### src/rtl/calendar_pkg.sv
// Shared encodings, limits and reset values for the calendar date counter.
// Also hosts the leap-year rule so every file applies the same one.
package calendar_pkg;

  typedef enum logic [1:0] {
    SEL_DAY   = 2'b00,
    SEL_MONTH = 2'b01,
    SEL_YEAR  = 2'b10,
    SEL_RSVD  = 2'b11
  } sel_e;

  typedef enum logic {
    ST_IDLE = 1'b0,
    ST_HOLD = 1'b1
  } state_e;

  localparam logic [4:0] DAY_MAX   = 5'd31;
  localparam logic [3:0] MONTH_MAX = 4'd12;
  localparam logic [6:0] YEAR_MAX  = 7'd99;

  localparam logic [4:0] RST_DAY   = 5'd1;
  localparam logic [3:0] RST_MONTH = 4'd1;
  localparam logic [6:0] RST_YEAR  = 7'd0;

  // Years are offsets from 2000, so mod-4 alone is exact over 2000..2099.
  function automatic logic is_leap(input logic [6:0] yr);
    return (yr[1:0] == 2'b00);
  endfunction

endpackage

### src/rtl/cal_month_len.sv
// Combinational month-length lookup: (month, leap) -> number of days.
module cal_month_len
  import calendar_pkg::*;
(
  input  logic [3:0] month,
  input  logic       leap,
  output logic [4:0] mdays
);

  always_comb begin
    mdays = DAY_MAX;
    case (month)
      4'd2:                      mdays = leap ? 5'd29 : 5'd28;
      4'd4, 4'd6, 4'd9, 4'd11:   mdays = 5'd30;
      default:                   mdays = DAY_MAX;
    endcase
  end

endmodule

### src/rtl/calendar_date_counter.sv
// Day/month/year counter advanced by day_tick, loadable field by field, with a
// one-deep pending register so a tick colliding with a load is not dropped.
module calendar_date_counter
  import calendar_pkg::*;
(
  input  logic       clk,
  input  logic       rst,
  input  logic       day_tick,
  input  logic       set_en,
  input  logic [1:0] set_sel,
  input  logic [6:0] set_val,
  output logic [4:0] day,
  output logic [3:0] month,
  output logic [6:0] year,
  output logic       leap,
  output logic       century_wrap,
  output logic       set_err,
  output logic       tick_lost,
  output state_e     state_dbg
);

  logic [4:0] day_q, day_d;
  logic [3:0] month_q, month_d;
  logic [6:0] year_q, year_d;
  logic       leap_q, leap_d;
  logic       cw_q, cw_d;
  logic       err_q, err_d;
  logic       lost_q, lost_d;
  state_e     state_q, state_d;

  logic [3:0] cand_month;
  logic       cand_leap;
  logic [4:0] cur_mdays, cand_mdays;
  logic       load_ok;
  logic [4:0] clamped_day;

  cal_month_len u_len_cur (
    .month (month_q),
    .leap  (leap_q),
    .mdays (cur_mdays)
  );

  cal_month_len u_len_cand (
    .month (cand_month),
    .leap  (cand_leap),
    .mdays (cand_mdays)
  );

  // Candidate month/leap reflect what the date would be after the load.
  always_comb begin
    cand_month = month_q;
    cand_leap  = leap_q;
    load_ok    = 1'b0;
    case (sel_e'(set_sel))
      SEL_DAY:   load_ok = (set_val >= 7'd1) && (set_val <= {2'b00, cand_mdays});
      SEL_MONTH: begin
        cand_month = set_val[3:0];
        load_ok    = (set_val >= 7'd1) && (set_val <= {3'b000, MONTH_MAX});
      end
      SEL_YEAR: begin
        cand_leap = is_leap(set_val);
        load_ok   = (set_val <= YEAR_MAX);
      end
      default:   load_ok = 1'b0;
    endcase
    clamped_day = (day_q > cand_mdays) ? cand_mdays : day_q;
  end

  always_comb begin
    day_d   = day_q;
    month_d = month_q;
    year_d  = year_q;
    cw_d    = 1'b0;
    err_d   = 1'b0;
    lost_d  = 1'b0;
    state_d = state_q;

    if (set_en) begin
      if (load_ok) begin
        case (sel_e'(set_sel))
          SEL_DAY:   day_d = set_val[4:0];
          SEL_MONTH: begin
            month_d = cand_month;
            day_d   = clamped_day;
          end
          SEL_YEAR: begin
            year_d = set_val;
            day_d  = clamped_day;
          end
          default: ;
        endcase
      end else begin
        err_d = 1'b1;
      end
      if (day_tick) begin
        lost_d  = (state_q == ST_HOLD);
        state_d = ST_HOLD;
      end
    end else if ((state_q == ST_HOLD) || day_tick) begin
      // The held tick goes first; a fresh tick in the same cycle stays pending.
      if (day_q < cur_mdays) begin
        day_d = day_q + 5'd1;
      end else begin
        day_d = 5'd1;
        if (month_q == MONTH_MAX) begin
          month_d = 4'd1;
          if (year_q == YEAR_MAX) begin
            year_d = 7'd0;
            cw_d   = 1'b1;
          end else begin
            year_d = year_q + 7'd1;
          end
        end else begin
          month_d = month_q + 4'd1;
        end
      end
      state_d = ((state_q == ST_HOLD) && day_tick) ? ST_HOLD : ST_IDLE;
    end

    leap_d = is_leap(year_d);
  end

  always_ff @(posedge clk) begin
    if (rst) begin
      day_q   <= RST_DAY;
      month_q <= RST_MONTH;
      year_q  <= RST_YEAR;
      leap_q  <= 1'b1;
      cw_q    <= 1'b0;
      err_q   <= 1'b0;
      lost_q  <= 1'b0;
      state_q <= ST_IDLE;
    end else begin
      day_q   <= day_d;
      month_q <= month_d;
      year_q  <= year_d;
      leap_q  <= leap_d;
      cw_q    <= cw_d;
      err_q   <= err_d;
      lost_q  <= lost_d;
      state_q <= state_d;
    end
  end

  assign day          = day_q;
  assign month        = month_q;
  assign year         = year_q;
  assign leap         = leap_q;
  assign century_wrap = cw_q;
  assign set_err      = err_q;
  assign tick_lost    = lost_q;
  assign state_dbg    = state_q;

endmodule

### config.mk
export PLATFORM = ihp-sg13g2
export DESIGN_NAME = calendar_date_counter
export DESIGN_NICKNAME = d
export VERILOG_FILES = /design/src/rtl/calendar_pkg.sv /design/src/rtl/cal_month_len.sv /design/src/rtl/calendar_date_counter.sv
export SDC_FILE = /design/constraint.sdc
export NUM_CORES = 1
export LEC_CHECK = 0
export ABC_AREA = 1
export BUFFER_PORTS_ARGS = -buffer_cell sg13g2_buf_2
export CAP_MARGIN = 25
export CORE_MARGIN = 20
export CORE_UTILIZATION = 24
export CTS_CLUSTER_SIZE = 7
export DETAILED_ROUTE_END_ITERATION = 10
export PLACE_DENSITY = 0.43
export SYNTH_ARGS = -nofsm -noshare
export SYNTH_HDL_FRONTEND = slang
export SYNTH_SLANG_ARGS = --single-unit
### constraint.sdc
create_clock -name clk -period 1.25 [get_ports clk]
set_input_delay 0.1875 -clock clk [delete_from_list [all_inputs] [get_ports clk]]
set_output_delay 0.1875 -clock clk [all_outputs]
set_load 0.01 [all_outputs]
==> results of run 1 <==
## what timing repair did
| action | in CTS | in global routing |
|---|---|---|
| hold endpoints to repair | 0 | 0 |
| pin swaps | 9 | 10 |
| gates resized for setup | 19 | 22 |
| setup endpoints to repair | 19 | 19 |
| setup buffers | 6 | 2 |
## Yosys cell counts
cell type  instances
nand2_1           66
inv_1             30
nand3_1           24
dfrbpq_1          21
nor2_1            18
a21oi_1           17
o21ai_1           14
nand2_2           13
a22oi_1           10
nor2b_1           10
xnor2_1            7
nor3_1             6
nor2_2             5
nand4_1            4
buf_1              3
nor4_1             3
a21o_1             2
and3_1             2
nand3b_1           2
buf_16             1
buf_2              1
inv_8              1
mux2_1             1
nand2b_1           1
tiehi              1
xor2_1             1
## power breakdown
group,internal [W],total [W],switching [W]
combinational,0.000172,0.000411,0.000238
clock,0.000155,0.000329,0.000174
sequential,0.000946,0.000963,0.0000163
## metal layers
layer,part of all wire,vias to the layer above
Metal5,0,-
Metal4,0.016,0
Metal3,0.48,24
Metal2,0.51,868
Metal1,-,1135
## final timing paths
check                 start  cells after the start  slack, ns         to
hold reg to reg   state_dbg                      2       0.32  tick_lost
setup / recovery   month[0]                     19      -0.19    year[4]
setup reg to reg   month[0]                     19      -0.19    year[4]
hold / removal     day_tick                      3       0.17  tick_lost
## registers in the layout (all words and copies together), names as in the netlist
signal        count
set_err           1
state_dbg         1
day               5
tick_lost         1
century_wrap      1
month             4
year              7
leap              1
## metrics by stage
stage | setup TNS, ns | cell area, µm² | hold slack, ns | std cells
floorplan | -1.42 | 3290 | 0.276 | 284
global placement | -5.81 | 4110 | 0.292 | 389
detailed placement | -5.72 | 4110 | 0.302 | 389
CTS | -3.40 | 4310 | 0.159 | 403
global route | -5.35 | 4370 | 0.165 | 401
finish | -2.74 | 4370 | 0.169 | 401
## worst register-to-register path: cells and delay by family, from the launching register on
kind                   cells  stage delay (ns)
buffers and inverters      3             0.28
DFF                        1             0.19
and+or+nand+nor           16             0.84
## area by class of cell
| cell class | instances | area (µm²) |
|---|---|---|
| clock buffers | 5 | 72.6 |
| tie cells | 21 | 152 |
| inverters | 31 | 191 |
| repair buffers | 114 | 929 |
| multi-input cells | 206 | 1980 |
| fillers | 903 | 8150 |
| clock inverters | 3 | 16.3 |
| flip-flops and latches | 21 | 1030 |
## logic make-up after synthesis
logic type / share of synthesized area
AO/OA/AOI/OAI: 0.132
XOR/XNOR: 0.0369
buffers and inverters: 0.0819
flip-flops: 0.327
multiplexers: 0.00576
other: 0.00231
AND/OR/NAND/NOR: 0.414
==> reports/summary.txt, run 1 <==
status - finished with violations
failing checks - negative setup slack
highest-count cells in the layout ignoring fill and taps - 67 x buf_1, 48 x nand2_1, 44 x buf_2, 31 x nand2_2, 28 x inv_1
number of antenna diodes - 0
Largest delay share family, worst path - simple AND/OR/NAND/NOR gates
Area growth, synth to finish - 39.0%
max incr delay on CP - 0.19 ns
Cell Chain, Critical Path - buf_2 -> nand2_2 -> nand2_2 -> nor2_2 -> nor2_2 -> nor2_2 -> nand3_1 -> nand2_2 -> nand2_2 -> nand2_2 -> nand2_2 -> nand2_2 -> nand2_2 -> buf_1 -> nand4_1 -> buf_4 -> nand2_1 -> nand2_1 -> nor2b_1
sequential share of the synthesized area - 0.327
Clock Skews - 0.00255 ns
grt total ovfl - 0
DR iter-0 viols - 102
global-route wire length before repair - 13,100 µm
# hold bufs at CTS - 0
initial antenna violation count - 0
clock-pin slew on the worst setup and hold paths - 0.05 ns
max-fanout violation count - 0
Nets - 413
Cell Area, Synth - 0.00315 mm²
I/O pin total - 34
DR pass1 iterations - 4
worst slack, placed - -0.387 ns
post-synth cell types - 26
Die H - 155 µm
worst skew pair latency - 0.19 ns
critical path type - flop to flop
CP Launch Type - flop
vias in the first global route - 2,212
slew margin rel. - 0.882
# Taps - 0
wire per inst - 21.2 µm
grt Metal2 use - 0.114
most frequent cell on the critical path - nand2_2
commonest non-fill, non-tap cell in the layout - buf_1
Critical path buffers and inverters - 3
final setup fails - 18
Seq cells post-synth - 21
Pwr Density - 389 mW/mm²
Metal4 GRT Util - 0
Yosys top cell area share - 0.327
Synth Instances - 264
synth top area cells - dfrbpq_1 33%, nand2_1 15%, nand3_1 6.9%
min cycle time layout - 1.44 ns
Avg Cell Area, Syn - 11.9 µm²
wire length on Metal4 - 132 µm
Max H-tree Level - 2
Num Clock Sinks - 21
wl on Metal2 - 4310 µm
Hold Crit Class - input port to flop
Cell Rows - 29
CP max stage cell - dfrbpq_2
share of layout cells above drive strength 1 - 0.272
routability congestion estimate - 0.506
DP HPWL - 7220 µm
crit path max fanout - 5
vias per cell - 5.05
max-slew violations - 0
fin worst setup slack - -0.191 ns
Fmax achieved - 0.694 GHz
Die X - 155 µm
MaxCap Viol Count - 0
CTS Root Cell - buf_4
final wirelength - 8500 µm
# DRC - 0
gr busiest metal - Metal2
Worst-Margin Slew - 0.296 ns
yosys warns - 1
cts bufs inserted - 5
crit path DAT - 1.53 ns
largest net degree at the start of global routing - 9
Lkg Pwr - 514 nW
Port Buf Inserts - 33
Max Buffers Root-to-Sink - 2
Initial Util - 0.251
Final ANT Viol Nets - 0
Final Hold Viols - 0
Yosys top cell by area - dfrbpq_1
Total GRT Usage - 0.0488
vias - 2,027
total power - 0.00170 W
Crit. End Element - flop
die area - 0.0239 mm²
total core area - 0.0125 mm²
Final period util - 1.15
Max rail drop VDD - 3.53 mV
Metal3 WL post-DR - 4060 µm
GRT Metal3 Usage - 0.0847
CTS tree - built
Data required, critical path - 1.34 ns
RSZ-0062 raised after global routing - yes
Final Util - 0.349
Note: power is estimated with default switching activity, not from simulation.
==> run 2, diff against run 1 <==
Settings changed: SKIP_LAST_GASP from default to 1.
==> run 2 against run 1 <==
Against the previous run:
- the flow still finishes with violations (negative setup slack)
- global-route usage stayed put
- via count rose by 0.35%
- register-to-register slack about the same
- clock power hardly changed
- utilization is essentially flat
- largest power group unchanged
- clock skew is essentially flat
- largest cell class unchanged
- hold slack better by 0.00086 ns
==> reports/summary.txt, run 2 (synthesis results as in run 1) <==
CTS tree - built
total core area - 0.0125 mm² (unchanged)
Cell Area, Placed - 0.00411 mm² (unchanged)
Max Buffers Root-to-Sink - 2 (unchanged)
number of antenna diodes - 0 (unchanged)
Hold Crit Class - input port to flop
commonest non-fill, non-tap cell in the layout - buf_1
# hold bufs at CTS - 0 (unchanged)
status - finished with violations
Final period util - 1.15 (about the same)
grt total ovfl - 0 (unchanged)
share of layout cells above drive strength 1 - 0.269 (-0.00249)
wire length on Metal4 - 136 µm (+3.0%)
DP HPWL - 7220 µm (unchanged)
Int Power - 0.00127 W (about the same)
failing checks - negative setup slack
vias per cell - 5.07 (+0.35%)
worst skew pair latency - 0.19 ns (about the same)
Largest register FFs - 7 (unchanged)
# DRC - 0 (unchanged)
DR iter-0 viols - 87 (-15%)
min cycle time layout - 1.44 ns (+0.000404 ns)
filler instances - 906 (+0.33%)
Die H - 155 µm (unchanged)
Area growth, synth to finish - 38.8%
Max H-tree Level - 2 (unchanged)
wl on Metal2 - 4290 µm (-0.53%)
final instance area - 0.00437 mm² (-0.12%)
crit path DAT - 1.53 ns (about the same)
highest-count cells in the layout ignoring fill and taps - 67 x buf_1, 48 x nand2_1, 44 x buf_2, 31 x nand2_2, 28 x inv_1
Max rail drop VDD - 3.47 mV (-1.6%)
fin worst setup slack - -0.192 ns (-0.000404 ns)
MaxCap Viol Count - 0 (unchanged)
Final Hold Viols - 0 (unchanged)
Lkg Pwr - 513 nW (-0.10%)
final wirelength - 8470 µm (-0.32%)
sw frac - 0.250 (-0.00147)
Gate power share - 0.241 (about the same)
Die X - 155 µm (unchanged)
Sequential Power Share - 0.567 (+0.002)
max-slew violations - 0 (unchanged)
Fmax achieved - 0.694 GHz (about the same)
crit path max fanout - 5 (unchanged)
RSZ-0062 raised after global routing - yes
vias in the first global route - 2,212 (unchanged)
Crit. End Element - flop
wire per inst - 21.1 µm (-0.32%)
worst slack, placed - -0.387 ns (unchanged)
DR pass1 iterations - 4 (unchanged)
initial antenna violation count - 0 (unchanged)
I/O pin total - 34 (unchanged)
Port Buf Inserts - 33 (unchanged)
Pwr Density - 389 mW/mm² (-0.10%)
Num Clock Sinks - 21 (unchanged)
Total GRT Usage - 0.0488 (unchanged)
CTS Root Cell - buf_4
setup tns final - -2.72 ns (+0.0123 ns)
Cell Rows - 29 (unchanged)
Switching Power - 0.000425 W (-0.81%)
WHS - 0.169 ns (+0.000858 ns)
Data required, critical path - 1.34 ns (about the same)
largest net degree at the start of global routing - 9 (unchanged)
die area - 0.0239 mm² (unchanged)
max-fanout violation count - 0 (unchanged)
Nets - 413 (unchanged)
routability congestion estimate - 0.506 (unchanged)
vias - 2,034 (+0.35%)
Clock Skews - 0.00243 ns (-0.000120 ns)
slew margin rel. - 0.882 (about the same)
Max Used Layer - Metal4
global-route wire length before repair - 13,100 µm (unchanged)
CP Launch Type - flop
clock-pin slew on the worst setup and hold paths - 0.05 ns (about the same)
clock network fraction of design power - 0.193 (about the same)
Final ANT Viol Nets - 0 (unchanged)
cts bufs inserted - 5 (unchanged)
# Taps - 0 (unchanged)
critical path type - flop to flop
Worst-Margin Slew - 0.296 ns (-0.0000143 ns)
final setup fails - 18 (unchanged)
Metal3 WL post-DR - 4050 µm (-0.17%)
Initial Util - 0.251 (unchanged)
==> run 2: layout make-up <==
cell class                 count  area [µm²]  share of cell area
inverter                      31         191              0.0436
timing repair buffer         114         929               0.213
sequential                    21        1030               0.237
clock buffer                   5        72.6              0.0166
multi-input combinational    206        1970               0.452
clock inverter                 3        16.3             0.00374
tie                           21         152              0.0349
==> run 2: metrics by stage <==
| step | utilization | std cells | total power (W) |
|---|---|---|---|
| final | 0.349 | 401 | 0.00170 |
| after global routing | 0.349 | 401 | 0.00180 |
| after CTS | 0.344 | 403 | 0.00171 |
| after detailed placement | 0.328 | 389 | 0.00136 |
| after global placement | 0.328 | 389 | 0.00136 |
| after floorplan | - | 284 | 0.00118 |
==> run 2: path summary, 6_finish.rpt <==
kind          endpoint  cells past startpoint       from  slack (ns)
max reg2reg    year[4]                     19   month[0]       -0.19
max            year[4]                     19   month[0]       -0.19
min reg2reg  tick_lost                      2  state_dbg        0.31
min          tick_lost                      3   day_tick        0.17
==> run 2: routing by layer <==
metal | GRT usage | up-vias
Metal1 | - | 1135
Metal2 | 0.114 | 873
Metal5 | 0 | -
Metal3 | 0.0847 | 26
Metal4 | 0 | 0
==> run 2: power by group through the flow <==
stage / registers, W / clock network [W] / logic, W
floorplan: 0.000986 / 0 / 0.000198
global placement: 0.000973 / 0 / 0.000390
detailed placement: 0.000974 / 0 / 0.000386
CTS: 0.000963 / 0.000347 / 0.000401
global route: 0.000965 / 0.000380 / 0.000458
finish: 0.000963 / 0.000328 / 0.000409
==> run 2: worst max-delay path, stage by stage (launching register included) <==
cell and delay [ns]:
dfrbpq_2 0.19, buf_2 0.08, nand2_2 0.03, nand2_2 0.06, nor2_2 0.10, nor2_2 0.06, nor2_2 0.07, nand3_1 0.10
nand2_2 0.05, nand2_2 0.04, nand2_2 0.03, nand2_2 0.04, nand2_2 0.03, nand2_2 0.07, buf_1 0.08, nand4_1 0.04
buf_4 0.12, nand2_1 0.05, nand2_1 0.04, nor2b_1 0.03
==> run 2: repair_timing <==
item | in CTS | in global routing
setup buffers | 6 | 2
hold endpoints to repair | 0 | 0
pin swaps | 9 | 10
setup endpoints to repair | 19 | 19
gates resized for setup | 19 | 21
